--- src/rtl/alu_pkg.sv ---
// Shared encodings and entry layout for the ALU issue stage.
// ALU_ISSUE_OVTRAP_EN adds the per-entry overflow-trap bit.
package alu_pkg;

    localparam logic [3:0] AS_ARITH = 4'd0;
    localparam logic [3:0] AS_LOGIC = 4'd1;
    localparam logic [3:0] AS_SHIFT = 4'd2;
    localparam logic [3:0] AS_PASS  = 4'd3;

    localparam logic [1:0] AO_ADD = 2'd0;
    localparam logic [1:0] AO_SUB = 2'd1;

    localparam logic [3:0] LO_AND = 4'd0;
    localparam logic [3:0] LO_OR  = 4'd1;
    localparam logic [3:0] LO_XOR = 4'd2;
    localparam logic [3:0] LO_NOR = 4'd3;

    localparam logic [3:0] SRO_SLL  = 4'd0;
    localparam logic [3:0] SRO_SRL  = 4'd1;
    localparam logic [3:0] SRO_SRA  = 4'd2;
    localparam logic [3:0] SRO_ROTR = 4'd3;

    localparam logic [5:0] OP_RTYPE = 6'h00;
    localparam logic [5:0] OP_ADDI  = 6'h08;
    localparam logic [5:0] OP_ADDIU = 6'h09;
    localparam logic [5:0] OP_ANDI  = 6'h0C;
    localparam logic [5:0] OP_ORI   = 6'h0D;
    localparam logic [5:0] OP_XORI  = 6'h0E;
    localparam logic [5:0] OP_LUI   = 6'h0F;

    localparam logic [5:0] F_SLL  = 6'h00;
    localparam logic [5:0] F_SRL  = 6'h02;
    localparam logic [5:0] F_SRA  = 6'h03;
    localparam logic [5:0] F_SLLV = 6'h04;
    localparam logic [5:0] F_SRLV = 6'h06;
    localparam logic [5:0] F_SRAV = 6'h07;
    localparam logic [5:0] F_ADD  = 6'h20;
    localparam logic [5:0] F_ADDU = 6'h21;
    localparam logic [5:0] F_SUB  = 6'h22;
    localparam logic [5:0] F_SUBU = 6'h23;
    localparam logic [5:0] F_AND  = 6'h24;
    localparam logic [5:0] F_OR   = 6'h25;
    localparam logic [5:0] F_XOR  = 6'h26;
    localparam logic [5:0] F_NOR  = 6'h27;

    // Entry = {A, B, AS, AO, LO, SRO, ILL[, OVT]}
`ifdef ALU_ISSUE_OVTRAP_EN
    localparam int CTL_W = 16;
`else
    localparam int CTL_W = 15;
`endif

    function automatic int entry_w(input int width);
        return 2 * width + CTL_W;
    endfunction

endpackage

--- src/rtl/alu_decode.sv ---
// Combinational MIPS instruction decode into ALU controls and operands.
// ALU_ISSUE_OVTRAP_EN adds the ovt output.
module alu_decode
    import alu_pkg::*;
#(
    parameter int WIDTH = 32
) (
    input  logic [31:0]      instr,
    input  logic [WIDTH-1:0] rs_val,
    input  logic [WIDTH-1:0] rt_val,
    output logic [WIDTH-1:0] a,
    output logic [WIDTH-1:0] b,
    output logic [3:0]       sec,
    output logic [1:0]       arith_op,
    output logic [3:0]       logic_op,
    output logic [3:0]       shift_op,
`ifdef ALU_ISSUE_OVTRAP_EN
    output logic             ovt,
`endif
    output logic             ill
);

    logic [5:0]       opcode;
    logic [5:0]       funct;
    logic [15:0]      imm;
    logic [WIDTH-1:0] shamt_ext;
    logic [WIDTH-1:0] rsamt_ext;
    logic [WIDTH-1:0] simm;
    logic [WIDTH-1:0] zimm;
    logic [WIDTH-1:0] uimm;
    logic             unused;

    assign opcode    = instr[31:26];
    assign funct     = instr[5:0];
    assign imm       = instr[15:0];
    assign shamt_ext = WIDTH'(instr[10:6]);
    assign rsamt_ext = WIDTH'(rs_val[4:0]);
    assign simm      = WIDTH'($signed(imm));
    assign zimm      = WIDTH'(imm);
    assign uimm      = WIDTH'({imm, 16'h0000});
    // Register-number fields are resolved upstream; only the values matter here.
    assign unused    = ^{instr[25:22], instr[20:16]};

    always_comb begin
        a        = '0;
        b        = '0;
        sec      = AS_ARITH;
        arith_op = AO_ADD;
        logic_op = LO_AND;
        shift_op = SRO_SLL;
        ill      = 1'b0;
        unique case (opcode)
            OP_RTYPE: begin
                unique case (funct)
                    F_ADD, F_ADDU: begin
                        a = rs_val;
                        b = rt_val;
                    end
                    F_SUB, F_SUBU: begin
                        arith_op = AO_SUB;
                        a        = rs_val;
                        b        = rt_val;
                    end
                    F_AND, F_OR, F_XOR, F_NOR: begin
                        sec      = AS_LOGIC;
                        logic_op = {2'b00, funct[1:0]};
                        a        = rs_val;
                        b        = rt_val;
                    end
                    F_SLL, F_SRL, F_SRA: begin
                        sec = AS_SHIFT;
                        a   = shamt_ext;
                        b   = rt_val;
                        if (funct == F_SRA)
                            shift_op = SRO_SRA;
                        else if (funct == F_SRL)
                            shift_op = instr[21] ? SRO_ROTR : SRO_SRL;
                    end
                    F_SLLV, F_SRLV, F_SRAV: begin
                        sec = AS_SHIFT;
                        a   = rsamt_ext;
                        b   = rt_val;
                        if (funct == F_SRAV)
                            shift_op = SRO_SRA;
                        else if (funct == F_SRLV)
                            shift_op = instr[6] ? SRO_ROTR : SRO_SRL;
                    end
                    default: ill = 1'b1;
                endcase
            end
            OP_ADDI, OP_ADDIU: begin
                a = rs_val;
                b = simm;
            end
            OP_ANDI, OP_ORI, OP_XORI: begin
                sec      = AS_LOGIC;
                logic_op = {2'b00, opcode[1:0]};
                a        = rs_val;
                b        = zimm;
            end
            OP_LUI: begin
                sec = AS_PASS;
                b   = uimm;
            end
            default: ill = 1'b1;
        endcase
    end

`ifdef ALU_ISSUE_OVTRAP_EN
    assign ovt = (opcode == OP_ADDI) ||
                 ((opcode == OP_RTYPE) &&
                  ((funct == F_ADD) || (funct == F_SUB)));
`endif

endmodule

--- src/rtl/alu_issue.sv ---
// Issue stage: decodes one instruction per handshake into a small op FIFO.
// ALU_ISSUE_OVTRAP_EN adds the queued OVT output.
module alu_issue
    import alu_pkg::*;
#(
    parameter int DEPTH = 2,
    parameter int WIDTH = 32
) (
    input  logic             CLK,
    input  logic             RST,
    input  logic             FLUSH,
    input  logic             IN_VALID,
    output logic             IN_READY,
    input  logic [31:0]      INSTR,
    input  logic [WIDTH-1:0] RS_VAL,
    input  logic [WIDTH-1:0] RT_VAL,
    output logic             OUT_VALID,
    input  logic             OUT_READY,
    output logic [WIDTH-1:0] A,
    output logic [WIDTH-1:0] B,
    output logic [3:0]       AS,
    output logic [1:0]       AO,
    output logic [3:0]       LO,
    output logic [3:0]       SRO,
`ifdef ALU_ISSUE_OVTRAP_EN
    output logic             OVT,
`endif
    output logic             ILL
);

    localparam int EW = entry_w(WIDTH);
    localparam int PW = (DEPTH > 1) ? $clog2(DEPTH) : 1;
    localparam int CW = PW + 1;
    localparam logic [CW-1:0] FULL = CW'(DEPTH);

    logic [EW-1:0]    mem [DEPTH];
    logic [PW-1:0]    rd_ptr;
    logic [PW-1:0]    wr_ptr;
    logic [CW-1:0]    count;
    logic [EW-1:0]    din;
    logic [EW-1:0]    head;
    logic             push;
    logic             pop;

    logic [WIDTH-1:0] d_a;
    logic [WIDTH-1:0] d_b;
    logic [3:0]       d_sec;
    logic [1:0]       d_ao;
    logic [3:0]       d_lo;
    logic [3:0]       d_sro;
    logic             d_ill;

`ifdef ALU_ISSUE_OVTRAP_EN
    logic             d_ovt;
`endif

    alu_decode #(.WIDTH(WIDTH)) u_decode (
        .instr    (INSTR),
        .rs_val   (RS_VAL),
        .rt_val   (RT_VAL),
        .a        (d_a),
        .b        (d_b),
        .sec      (d_sec),
        .arith_op (d_ao),
        .logic_op (d_lo),
        .shift_op (d_sro),
`ifdef ALU_ISSUE_OVTRAP_EN
        .ovt      (d_ovt),
`endif
        .ill      (d_ill)
    );

`ifdef ALU_ISSUE_OVTRAP_EN
    assign din = {d_a, d_b, d_sec, d_ao, d_lo, d_sro, d_ill, d_ovt};
`else
    assign din = {d_a, d_b, d_sec, d_ao, d_lo, d_sro, d_ill};
`endif

    assign IN_READY  = (count < FULL);
    assign OUT_VALID = (count != '0);
    assign push      = IN_VALID && IN_READY;
    assign pop       = OUT_VALID && OUT_READY;

    always_ff @(posedge CLK) begin
        if (push && !FLUSH && !RST)
            mem[wr_ptr] <= din;
    end

    // RST outranks FLUSH; both discard any same-cycle push or pop.
    always_ff @(posedge CLK) begin
        if (RST || FLUSH) begin
            rd_ptr <= '0;
            wr_ptr <= '0;
            count  <= '0;
        end else begin
            if (push)
                wr_ptr <= wr_ptr + 1'b1;
            if (pop)
                rd_ptr <= rd_ptr + 1'b1;
            unique case ({push, pop})
                2'b10:   count <= count + 1'b1;
                2'b01:   count <= count - 1'b1;
                default: count <= count;
            endcase
        end
    end

    assign head = OUT_VALID ? mem[rd_ptr] : '0;

`ifdef ALU_ISSUE_OVTRAP_EN
    assign {A, B, AS, AO, LO, SRO, ILL, OVT} = head;
`else
    assign {A, B, AS, AO, LO, SRO, ILL} = head;
`endif

endmodule
--- config.mk ---
export PLATFORM = ihp-sg13g2
export DESIGN_NAME = alu_issue
export DESIGN_NICKNAME = d
export VERILOG_FILES = /design/src/rtl/alu_pkg.sv /design/src/rtl/alu_decode.sv /design/src/rtl/alu_issue.sv
export SDC_FILE = /design/constraint.sdc
export NUM_CORES = 1
export LEC_CHECK = 0
export BUFFER_PORTS_ARGS = -buffer_cell sg13g2_buf_2
export CORE_MARGIN = 30
export CORE_UTILIZATION = 60
export DETAILED_ROUTE_END_ITERATION = 6
export PLACE_DENSITY_LB_ADDON = 0.12
export SLEW_MARGIN = 10
export SYNTH_ARGS = -nofsm -noshare
export SYNTH_HDL_FRONTEND = slang
export SYNTH_HIERARCHICAL = 1
export SYNTH_SLANG_ARGS = --single-unit
--- constraint.sdc ---
create_clock -name CLK -period 2.72 [get_ports CLK]
set_clock_uncertainty 0.1 [all_clocks]
set_input_delay 0.544 -clock CLK [delete_from_list [all_inputs] [get_ports CLK]]
set_output_delay 0.544 -clock CLK [all_outputs]
set_load 0.05 [all_outputs]
* Word-level counts from Yosys, hierarchy flattened
Memories as Yosys holds them, arrays and structs flattened. A register that Yosys moved wholly into a read port is not among the register bits.
Index checks and enable logic that the tools add are counted.
** Word-level totals
- Flip-flop bits (word level) :: 4
- Bits in writable memories :: 158
- Input port bits :: 101
- Memories :: 1
** Cells by class
- Add/subtract/negate cells :: 4
- $lt $le $gt $ge :: 1
- Eq/ne operators :: 21
- Multiplexer cells :: 26
- Reduce and logical (&&, ||, !) cells :: 22
** Memories
- mem :: words 2, width 79, rd ports 1, clocked after Yosys merged registers in 1, write ports 1, line alu_issue.sv:36 : logic [EW-1:0] mem [DEPTH];
** Operator list (number)
- one-hot mux 32 bit (4 select lines) :: 1
- one-hot mux 32 bit (3 select lines) :: 1
- two-way mux 79 bit :: 1
- one-hot mux 32 bit (2 select lines) :: 1
- equality test 6 bit, second input constant :: 8
- equality test 6 x 4 -> 1 bit, second input constant :: 6
- two-way mux 32 bit :: 1
- two-way mux 4 bit :: 5
- equality test 6 x 3 -> 1 bit, second input constant :: 3
- one-hot mux 4 bit (2 select lines) :: 2
- OR reduction 14 bit :: 1
- equality test 6 x 2 -> 1 bit, second input constant :: 2
- zero test 6 bit :: 2
- one-hot mux 4 bit (3 select lines) :: 1
- OR reduction 6 bit :: 2
- OR reduction 3 bit :: 3
- two-way mux 2 bit :: 4
- one-hot mux 2 bit (2 select lines) :: 2
- OR reduction 8 bit :: 1
- two-way mux 1 bit :: 6
- OR reduction 5 bit :: 1
- logical AND 1 bit :: 4
- nonzero test 2 bit :: 2
- OR reduction 2 bit :: 2
- 10 further kinds :: 12

* Depth between registers and ports, before layout
Gate-level depths: netlist of the first run.
- Depth in word-level cells :: 6
- Gate-level depth with buffers :: 8

* Cells and area by module
Netlist of the first run, hierarchy kept.
** By module, submodules not included
- alu_issue :: instances 1, cells each 629, area an instance 13756.7 um^2, sequential area each 7985.2 um^2
- alu_decode :: instances 1, cells each 208, area an instance 1874.2 um^2, sequential area each 0.0 um^2

* Worst setup path after synthesis of the first run
Ideal clock, no wire load.
- Path type :: input -> register
- From :: input port INSTR[27]
- To :: memory mem[1][5] in the netlist's numbering
- Setup time :: 118 ps
- Arrival :: 1471 ps
- Slack :: 1031 ps
- Stages on the path :: 7
- Path buffers :: 2
- Path through :: buf_4 > or4_1 > nor4_2 > buf_2 > nand3_1 > o21ai_1 > mux2_1
** On the way
- Cells in the longest elaborated chain, start to end :: 3
- Elaborated cells on any way between the ends :: 6
- Classes of those cells :: eq/ne: 3; mux: 1; reduce/logical: 2
** RTL lines
- from (decl) :: line alu_issue.sv:14 : input logic [31:0] INSTR,
- equality test 6 x 4 -> 1 bit :: line alu_decode.sv:52 : unique case (opcode)
- OR reduction 3 bit
- one-hot mux 4 bit (2 select lines) (*) :: line alu_decode.sv:52
- net d_lo[0] :: line alu_issue.sv:49 : logic [3:0] d_lo;
- to (decl) :: line alu_issue.sv:36
Mark *: on every way through the listed nets, which the timed path passes. The rest lies on a longest branch.

* Worst setup path in the final report of the first run
- From :: register count[1]
- To :: output port A[3]
** On the way
- Cells in the longest elaborated chain, start to end :: 2
** RTL lines
- from (decl) :: line alu_issue.sv:39 : logic [CW-1:0] count;
- from (signal assigned) :: line alu_issue.sv:101 : 2'b10: count <= count + 1'b1;
- from (signal assigned) :: line alu_issue.sv:102 : 2'b01: count <= count - 1'b1;
- from (signal assigned) :: line alu_issue.sv:103 : default: count <= count;
- nonzero test 2 bit :: line alu_issue.sv:80 : assign OUT_VALID = (count != '0);
- two-way mux 79 bit :: line alu_issue.sv:108 : assign head = OUT_VALID ? mem[rd_ptr] : '0;
- to (decl) :: line alu_issue.sv:19 : output logic [WIDTH-1:0] A,
No other way between the ends.

==> summary.txt, run 1 <==
Power and ir drop
  – VDD IR-drop max: 0.0100 V
  – Pwr/cell area: 321 mW/mm2
  – Leakage: 0.494 uW

Die
  – Die X: 221 um
  – DIE AREA: 0.0490 mm2
  – Initial Util: 0.612
  – DIE HEIGHT: 221 um
  – # Taps: 0
  – Row cnt: 42
  – IO Count: 182
  – Core box area: 0.0255 mm2

Detailed routing
  – DR vias: 6763
  – Drt initial violations: 404
  – Final ANT Viol Nets: 0
  – DRC violations left: 0
  – Via-to-Cell Ratio: 5.42
  – First-pass DRT Iterations: 5
  – Routed wire length: 33500 um
  – Avg WL per Cell: 26.9 um

Timing
  – Fin. Hold Viols: 0
  – Hold Worst Slack: 0.214 ns
  – Max-fanout violation count: 1
  – RSZ-0062 raised after global routing: false
  – Slew @ Worst Pin: 0.484 ns
  – Period Utilization, post-route: 0.868
  – Crit path time final: 2.36 ns
  – Slew Viols, Final: 0
  – Max-slew headroom at the worst pin: 0.807
  – Fin Setup TNS: 0 ns
  – Setup-failing EPs final: 0
  – Highest clock rate: 424 MHz

Clocking
  – Root buf cell: buf_8
  – Cts hold-fix bufs: 0
  – Worst skew pair latency: 0.37 ns
  – Total CTS buffers: 49
  – Post-CTS Setup Inserts: 0
  – TritonCTS clock tree: done
  – CTS H-Tree Depth: 5
  – CTS Sinks: 163
  – Worst-path clk slew: 0.02 ns
  – Max Buffers Root-to-Sink: 3
  – Post-CTS Resized: 0

Synthesis
  – Synth cell types: 34
  – Post-Syn Area: 0.0156 mm2
  – Dominant synthesized flop cell: dfrbpq_1
  – Yosys reg bits: 163
  – Cells after Synth: 837
  – Cells taking the most area after synthesis: dfrbpq_1 (51%), mux2_1 (17%), a21oi_1 (4.8%)
  – Register area share after synthesis: 0.511
  – Yosys warns: 4
  – Top cell type by total area after synthesis: dfrbpq_1
  – Syn avg cell area: 18.7 um2
  – Top cell type's share of synthesized area: 0.511

Cells and area
  – Share of layout cells above drive strength 1: 0.194
  – Area grow syn2layout: 26.1%
  – Most frequent cells in the layout: buf_2 (178), dfrbpq_1 (163), tiehi (163)
  – Reg area: 0.00799 mm2
  – Area occupied by multi-input gates: 0.00658 mm2
  – Finished Core Util: 0.772
  – Most common cell after layout, fill and taps aside: buf_2
  – ANT cells: 0
  – # fillers: 1092
  – Final net count: 1347
  – Post-route insts no fill: 1247

Job
  – Max cap viols: 0

Critical path
  – Worst Path Required: 2.08 ns
  – Reg2reg end: mem[1][70]
  – Startpoint types: flop
  – Critical Path Fanout Max: 8
  – Critical Path Sink Type: output port
  – Crit Path Class: flop to output port
  – R2r setup slk: 1.18 ns
  – WP data arrival: 1.72 ns
  – Cell depth of the worst flop-to-flop path: 5
  – R2R Path Start: count[1]

Outcome
  – Violated checks: fanout limit
  – Status: complete, but fails checks

Worst hold path
  – Worst hold path startpoint: mem[1][65]
  – Hold depth: 1
  – Hold Path Sink: mem[1][65]
  – Worst hold-check path type: flop to flop

Global routing
  – Total GRT Usage: 0.0902
  – First-pass GRT wire length: 49400 um
  – Number of global-route vias before repair: 7004
  – Initial antenna violation count: 0
  – GRT overflow: 0
  – Largest net degree at the start of global routing: 17

Place
  – Post-DP HPWL: 26400 um
  – Placer Congestion: 0.541
  – Inst Count DP: 1195
  – I/O Buffers: 172
==> state kept, by name, summed over array words and instances (netlist names), named ones only <==
signal / cells
mem: 158
rd_ptr: 1
count: 2
wr_ptr: 1
==> worst max-delay path by stage <==
stage,start,endpoint,slack [ns],cells after the start
6_report,count[1],A[3],0.36,5
5_1_grt,count[1],AS[1],0.22,5
4_1_cts,count[1],AS[1],0.35,5
3_5_place_dp,INSTR[30],mem[0][62],0.52,7
3_3_place_gp,INSTR[30],mem[0][62],0.55,7
2_1_floorplan,INSTR[27],mem[1][5],1.03,7
==> per-layer routing <==
layer | vias up | track usage | wire length, um
Metal1 | 3605 | - | -
Metal5 | - | 0 | 12
Metal3 | 160 | 0.141 | 14600
Metal4 | 2 | 0 | 746
Metal2 | 2996 | 0.229 | 18100
==> cell usage after synthesis (2+ instances only) <==
cell type,n
buf_8,12
nor2b_1,31
and2_1,3
nand4_1,4
nand2_1,95
buf_1,37
a21oi_1,83
buf_16,2
a21o_1,16
dfrbpq_1,163
buf_4,12
nor2_1,11
o21ai_1,43
mux2_1,150
a22oi_1,3
inv_1,28
buf_2,9
nand3_1,28
nor4_1,2
mux2_2,9
nand2b_1,83
==> critical path: stages (launching register included) <==
cell      delay (ns)
dfrbpq_1        0.23
nor2_1          0.41
buf_2           0.23
buf_1           0.18
a21oi_1         0.12
buf_2           0.17
==> cell families after synthesis <==
logic type,count (synthesis),share of synthesized area
buffers and inverters,100,0.0672
AO/OA/AOI/OAI,145,0.0882
multiplexers,159,0.186
other,2,0.000929
AND/OR/NAND/NOR,266,0.145
flip-flops,163,0.511
XOR/XNOR,2,0.00186
==> layout make-up <==
class                           count  area share
Timing Repair Buffer              262       0.114
Sequential cell                   163       0.405
Tie cell                          170      0.0626
Clock buffer                       49      0.0763
Inverter                           28     0.00773
Clock inverter                      3    0.000828
Multi-Input combinational cell    572       0.334
==> report_power, final <==
group          switching [uW]  total [uW]  internal (uW)
combinational             173         338            165
clock                     802        2550           1750
sequential               41.9        3450           3410
total                    1020        6340           5320
==> metrics by stage <==
step | setup WS (ns) | total power [uW] | area (um2)
finish | 0.360 | 6340 | 19700
global route | 0.217 | 6500 | 19700
global placement | 0.553 | 3790 | 18200
detailed placement | 0.520 | 3810 | 18200
CTS | 0.348 | 6340 | 19700
floorplan | 1.03 | 3710 | 16900
(Power assumes the default switching activity.)
==> run 2: changes to the inputs <==
CORE_UTILIZATION = 51   (was 60)
clock period = 2 ns   (was 2.72 ns; I/O delays follow)
==> run 2 against run 1 <==
Net effect:
- the flow still finishes with violations (fanout limit)
- highest routed layer unchanged
- register-to-register slack lost 0.62 ns
- power grew 36%
- critical path depth grew 1
- routed wire length grew 0.16%
- critical endpoint is now B[9]
- sequential cell count is the same
- final cell count grew 1.3%
==> summary.txt, run 2 (synthesized netlist as in run 1, its figures left out) <==
Global routing
  – Initial antenna violation count: 0 (unchanged)
  – First-pass GRT wire length: 49400 um (about the same)
  – Largest net degree at the start of global routing: 17 (unchanged)
  – Total GRT Usage: 0.0802 (-0.00992)
  – GRT overflow: 0 (unchanged)
  – Number of global-route vias before repair: 7049 (+0.64%)

Place
  – Post-place setup slack: 0.200 ns (-0.320 ns)
  – I/O Buffers: 172 (unchanged)
  – Post-DP HPWL: 26900 um (+2.0%)
  – Placer Congestion: 0.528 (-2.5%)

Cells and area
  – Most frequent cells in the layout: buf_2 (189), dfrbpq_1 (163), tiehi (163)
  – Largest register FFs: 158 (unchanged)
  – Most common cell after layout, fill and taps aside: buf_2
  – Largest Register: mem
  – Share of layout cells above drive strength 1: 0.207 (+0.0134)
  – Largest registers: mem x158, count x2
  – Finished Core Util: 0.656 (-0.116)
  – ANT cells: 0 (unchanged)
  – Area grow syn2layout: 27.5%
  – Final net count: 1363 (+1.2%)

Die
  – Initial Util: 0.515 (-0.0978)
  – # Taps: 0 (unchanged)
  – Die X: 235 um (+6.2%)
  – DIE HEIGHT: 235 um (+6.2%)
  – Core box area: 0.0304 mm2 (+19%)
  – IO Count: 182 (unchanged)
  – DIE AREA: 0.0553 mm2 (+13%)
  – Row cnt: 46 (+9.5%)

Critical path
  – Worst path max stage delay: 0.23 ns (-0.18 ns)
  – WP data arrival: 1.37 ns (-0.35 ns)
  – Worst Path Required: 1.50 ns (-0.58 ns)
  – Critical Path Sink Type: output port
  – CP max-delay cell: dfrbpq_1
  – Most used cell, CP: buf_2
  – Critical Path Fanout Max: 8 (unchanged)
  – Startpoint types: flop
  – R2r setup slk: 0.56 ns (-0.62 ns)
  – Worst-path cell chain: nor2_1 -> buf_8 -> buf_2 -> buf_2 -> a21oi_1 -> buf_2
  – Crit Path Class: flop to output port

Detailed routing
  – Metal4 routed WL: 863 um (+16%)
  – First-pass DRT Iterations: 5 (unchanged)
  – Routed wire length: 33600 um (+0.16%)
  – DRC violations left: 0 (unchanged)
  – Avg WL per Cell: 26.6 um (-1.1%)
  – Via-to-Cell Ratio: 5.23 (-3.5%)
  – Final ANT Viol Nets: 0 (unchanged)
  – DR vias: 6611 (-2.2%)
  – Metal2 wire length: 17800 um (-1.7%)
  – Drt initial violations: 324 (-20%)
  – Metal3 wire length: 14800 um (+1.5%)

Clocking
  – Worst-path clk slew: 0.03 ns (about the same)
  – Max Buffers Root-to-Sink: 3 (unchanged)
  – Cts hold-fix bufs: 0 (unchanged)
  – CTS H-Tree Depth: 5 (unchanged)
  – Total CTS buffers: 49 (unchanged)
  – Root buf cell: buf_8
  – Worst skew pair latency: 0.37 ns (about the same)
  – TritonCTS clock tree: done
  – CTS Sinks: 163 (unchanged)
  – Post-CTS Setup Inserts: 0 (unchanged)

Timing
  – RSZ-0062 raised after global routing: false
  – Period Utilization, post-route: 0.935
  – Crit path time final: 1.87 ns
  – Slew @ Worst Pin: 0.393 ns (-0.0909 ns)
  – Slew Viols, Final: 0 (unchanged)
  – Setup slack after layout: 0.130 ns (-0.230 ns)
  – Setup-failing EPs final: 0 (unchanged)
  – Fin. Hold Viols: 0 (unchanged)
  – Max-fanout violation count: 1 (unchanged)
  – Hold Worst Slack: 0.157 ns (-0.0573 ns)
  – Max-slew headroom at the worst pin: 0.843 (+0.0363)
  – Highest clock rate: 535 MHz
  – Fin Setup TNS: 0 ns (unchanged)

Power and ir drop
  – Power, Total: 8620 uW (+36%)
  – Leakage: 0.770 uW (+56%)
  – Pwr/cell area: 432 mW/mm2 (+35%)
  – VDD IR-drop max: 0.0137 V (+36%)

Job
  – Max cap viols: 0 (unchanged)

Outcome
  – Status: complete, but fails checks
  – Violated checks: fanout limit

Worst hold path
  – Worst hold-check path type: primary input to flop
==> run 2: final cells by class <==
cell class                      count  area [um2]
Clock buffer                       49        1500
Clock inverter                      3        16.3
Fill cell                        1529       10400
Inverter                           28         152
Multi-Input combinational cell    572        6580
Sequential cell                   163        7990
Tie cell                          170        1230
Timing Repair Buffer              278        2460
==> run 2: through the flow <==
step                      cell area, um2  instances
final                              19900       1263
after global routing               19900       1263
after global placement             18400       1211
after detailed placement           18400       1211
after floorplan                    16900       1005
after CTS                          19900       1263
==> run 2: critical path: cells and delay by family (launching register included) <==
kind | cells | cell delay (ns)
buf+inv | 4 | 0.57
flops | 1 | 0.23
compound gates | 1 | 0.05
simple gates | 1 | 0.15
==> run 2: layer usage <==
metal | track usage | part of all wire
Metal2 | 0.198 | 0.53
Metal3 | 0.130 | 0.44
Metal4 | 0 | 0.026
Metal5 | 0 | 0.0013
==> run 2: worst paths after layout <==
path | startpoint | end | cells after the start
max reg2reg | count[1] | mem[0][21] | 5
max | count[1] | B[9] | 6
min reg2reg | mem[0][7] | mem[0][7] | 1
min | IN_VALID | count[1] | 3
==> run 2: power breakdown <==
group | internal [uW] | total [uW] | switching, uW
sequential | 4630 | 4690 | 53.4
combinational | 233 | 466 | 233
clock | 2370 | 3470 | 1090
==> run 2: what timing repair did <==
action / in CTS / in global routing
gates resized for setup: 0 / 8
endpoints found under the hold margin: 0 / 0
setup endpoints to repair: 0 / 39
==> run 3: changes to the inputs <==
CTS_BUF_LIST = sg13g2_buf_16   (was unset)
CTS_CLUSTER_DIAMETER = 30   (was unset)
==> run 3 against run 2 <==
Net effect:
- clock power increased by 39%
- critical endpoint unchanged
- largest cell class unchanged
- worst setup slack improved by 0.038 ns
- global-route usage about the same
- routed wire length increased by 0.16%
- fmax increased by 2.1%
- the run still ends with fanout limit unresolved
- core utilization increased by 2.3 points
- cell area increased by 3.5%
- sequential cell count unchanged
==> summary.txt, run 3 (synthesized netlist as in run 1, its figures left out) <==
Cells and area
  – # fillers: 1451 (-5.1%)
  – Largest registers: mem x158, count x2
  – Area grow syn2layout: 32.0%
  – Share of layout cells above drive strength 1: 0.202 (-0.00554)
  – Largest register FFs: 158 (unchanged)
  – Largest Register: mem
  – Most common cell after layout, fill and taps aside: buf_2
  – Final net count: 1363 (unchanged)
  – Finished Core Util: 0.679 (+0.0231)
  – ANT cells: 0 (unchanged)
  – Most frequent cells in the layout: buf_2 (183), dfrbpq_1 (163), tiehi (163)

Power and ir drop
  – Power, Total: 9990 uW (+16%)
  – Pwr/cell area: 484 mW/mm2 (+12%)
  – Leakage: 0.753 uW (-2.3%)
  – VDD IR-drop max: 0.0148 V (+8.1%)

Global routing
  – Initial antenna violation count: 0 (unchanged)
  – Total GRT Usage: 0.0800 (-0.000210)
  – GRT overflow: 0 (unchanged)
  – Largest net degree at the start of global routing: 17 (unchanged)
  – Number of global-route vias before repair: 7030 (-0.27%)
  – First-pass GRT wire length: 49300 um (-0.22%)

Detailed routing
  – Drt initial violations: 327 (+0.93%)
  – First-pass DRT Iterations: 5 (unchanged)
  – Final ANT Viol Nets: 0 (unchanged)
  – Metal3 wire length: 14900 um (+0.75%)
  – DR vias: 6580 (-0.47%)
  – Metal4 routed WL: 773 um (-10%)
  – Routed wire length: 33600 um (+0.16%)
  – Uppermost layer routed: Metal4
  – Avg WL per Cell: 26.6 um (+0.16%)
  – DRC violations left: 0 (unchanged)
  – Metal2 wire length: 17900 um (+0.43%)
  – Via-to-Cell Ratio: 5.21 (-0.47%)

Worst hold path
  – Worst hold-check path type: flop to flop
  – Hold depth: 1 (-2)

Critical path
  – WP buf/inv: 4 (unchanged)
  – Cell depth of the worst flop-to-flop path: 5 (unchanged)
  – Critical Path Sink Type: output port
  – Crit Path Class: flop to output port
  – WP data arrival: 1.33 ns (-0.04 ns)
  – Worst Path Required: 1.50 ns (about the same)
  – Critical path's top delay family: buffers and inverters
  – Cell depth of the worst setup path: 6 (unchanged)
  – Most used cell, CP: buf_2
  – CP max-delay cell: dfrbpq_1
  – Worst path max stage delay: 0.22 ns (about the same)
  – Startpoint types: flop
  – Worst-path cell chain: nor2_1 -> buf_8 -> buf_2 -> buf_1 -> a21oi_1 -> buf_2
  – Critical Path Fanout Max: 8 (unchanged)

Timing
  – RSZ-0062 raised after global routing: false
  – Setup-failing EPs final: 0 (unchanged)
  – Highest clock rate: 546 MHz (+2.1%)
  – Fin. Hold Viols: 0 (unchanged)
  – Crit path time final: 1.83 ns (-0.0378 ns)
  – Fin Setup TNS: 0 ns (unchanged)
  – Slew @ Worst Pin: 0.397 ns (+0.00343 ns)
  – Max-slew headroom at the worst pin: 0.842 (-0.00137)
  – Slew Viols, Final: 0 (unchanged)
  – Period Utilization, post-route: 0.916 (-0.0189)
  – Max-fanout violation count: 1 (unchanged)

Die
  – Core box area: 0.0304 mm2 (unchanged)
  – Die X: 235 um (unchanged)
  – DIE AREA: 0.0553 mm2 (unchanged)
  – Row cnt: 46 (unchanged)
  – DIE HEIGHT: 235 um (unchanged)
  – # Taps: 0 (unchanged)
  – Initial Util: 0.515 (unchanged)
  – IO Count: 182 (unchanged)

Clocking
  – TritonCTS clock tree: done
  – Post-CTS Setup Inserts: 0 (unchanged)
  – CTS H-Tree Depth: 5 (unchanged)
  – Total CTS buffers: 49 (unchanged)
  – Root buf cell: buf_16
  – Max Buffers Root-to-Sink: 3 (unchanged)
  – Cts hold-fix bufs: 0 (unchanged)
  – Worst skew pair latency: 0.28 ns (-0.09 ns)
  – CTS Sinks: 163 (unchanged)
  – Worst-path clk slew: 0.02 ns (about the same)
  – Post-CTS Resized: 0 (unchanged)

Job
  – Max cap viols: 0 (unchanged)

Outcome
  – Status: complete, but fails checks
  – Violated checks: fanout limit

Place
  – Placer Congestion: 0.528 (unchanged)
  – I/O Buffers: 172 (unchanged)
  – Post-DP HPWL: 26900 um (unchanged)
==> run 3: cell types whose count changed in the layout (fill, tap and decap cells not counted) <==
cell,change
buf_1,+7
buf_16,+33
buf_2,-6
buf_4,-1
buf_8,-33
==> run 3: through the flow <==
step | worst slack, ns | hold slack (ns) | instance area (um2) | cells
after floorplan | 0.455 | 0.199 | 16900 | 1005
after global placement | 0.197 | 0.208 | 18400 | 1211
after detailed placement | 0.200 | 0.210 | 18400 | 1211
after CTS | 0.108 | 0.214 | 20600 | 1263
after global routing | 0.0246 | 0.220 | 20600 | 1263
final | 0.168 | 0.213 | 20600 | 1263
==> run 3: worst register-to-register path, stage delays in order (launching register included) <==
cell and delay [ns]:
dfrbpq_1 0.22, nand2b_1 0.14, nor3_2 0.26, buf_4 0.24
buf_2 0.17, mux2_1 0.18
==> run 3: routing by layer <==
layer | GRT usage | vias to the layer above
Metal5 | 0 | -
Metal4 | 0 | 0
Metal3 | 0.129 | 102
Metal2 | 0.198 | 2844
Metal1 | - | 3634
==> run 3: worst paths after layout <==
| check | to | slack [ns] | startpoint |
|---|---|---|---|
| worst max-delay path | B[9] | 0.17 | count[1] |
| worst min-delay path | mem[0][1] | 0.21 | mem[0][1] |
| worst max register to register | mem[0][21] | 0.57 | count[1] |
| worst min register to register | mem[0][1] | 0.21 | mem[0][1] |
==> run 3: final cells by class <==
cell class / instances / area, um2 / share of cell area
tie: 170 / 1230 / 0.0598
clock buffer: 49 / 2220 / 0.108
timing repair buffer: 278 / 2440 / 0.118
clock inverter: 3 / 16.3 / 0.000791
sequential: 163 / 7990 / 0.387
inverter: 28 / 152 / 0.00739
multi-input combinational: 572 / 6580 / 0.319
==> run 3: report_power, final <==
| part | switching (uW) | internal [uW] | total (uW) |
|---|---|---|---|
| sequential | 54.3 | 4640 | 4690 |
| combinational | 234 | 232 | 466 |
| clock | 1280 | 3550 | 4830 |
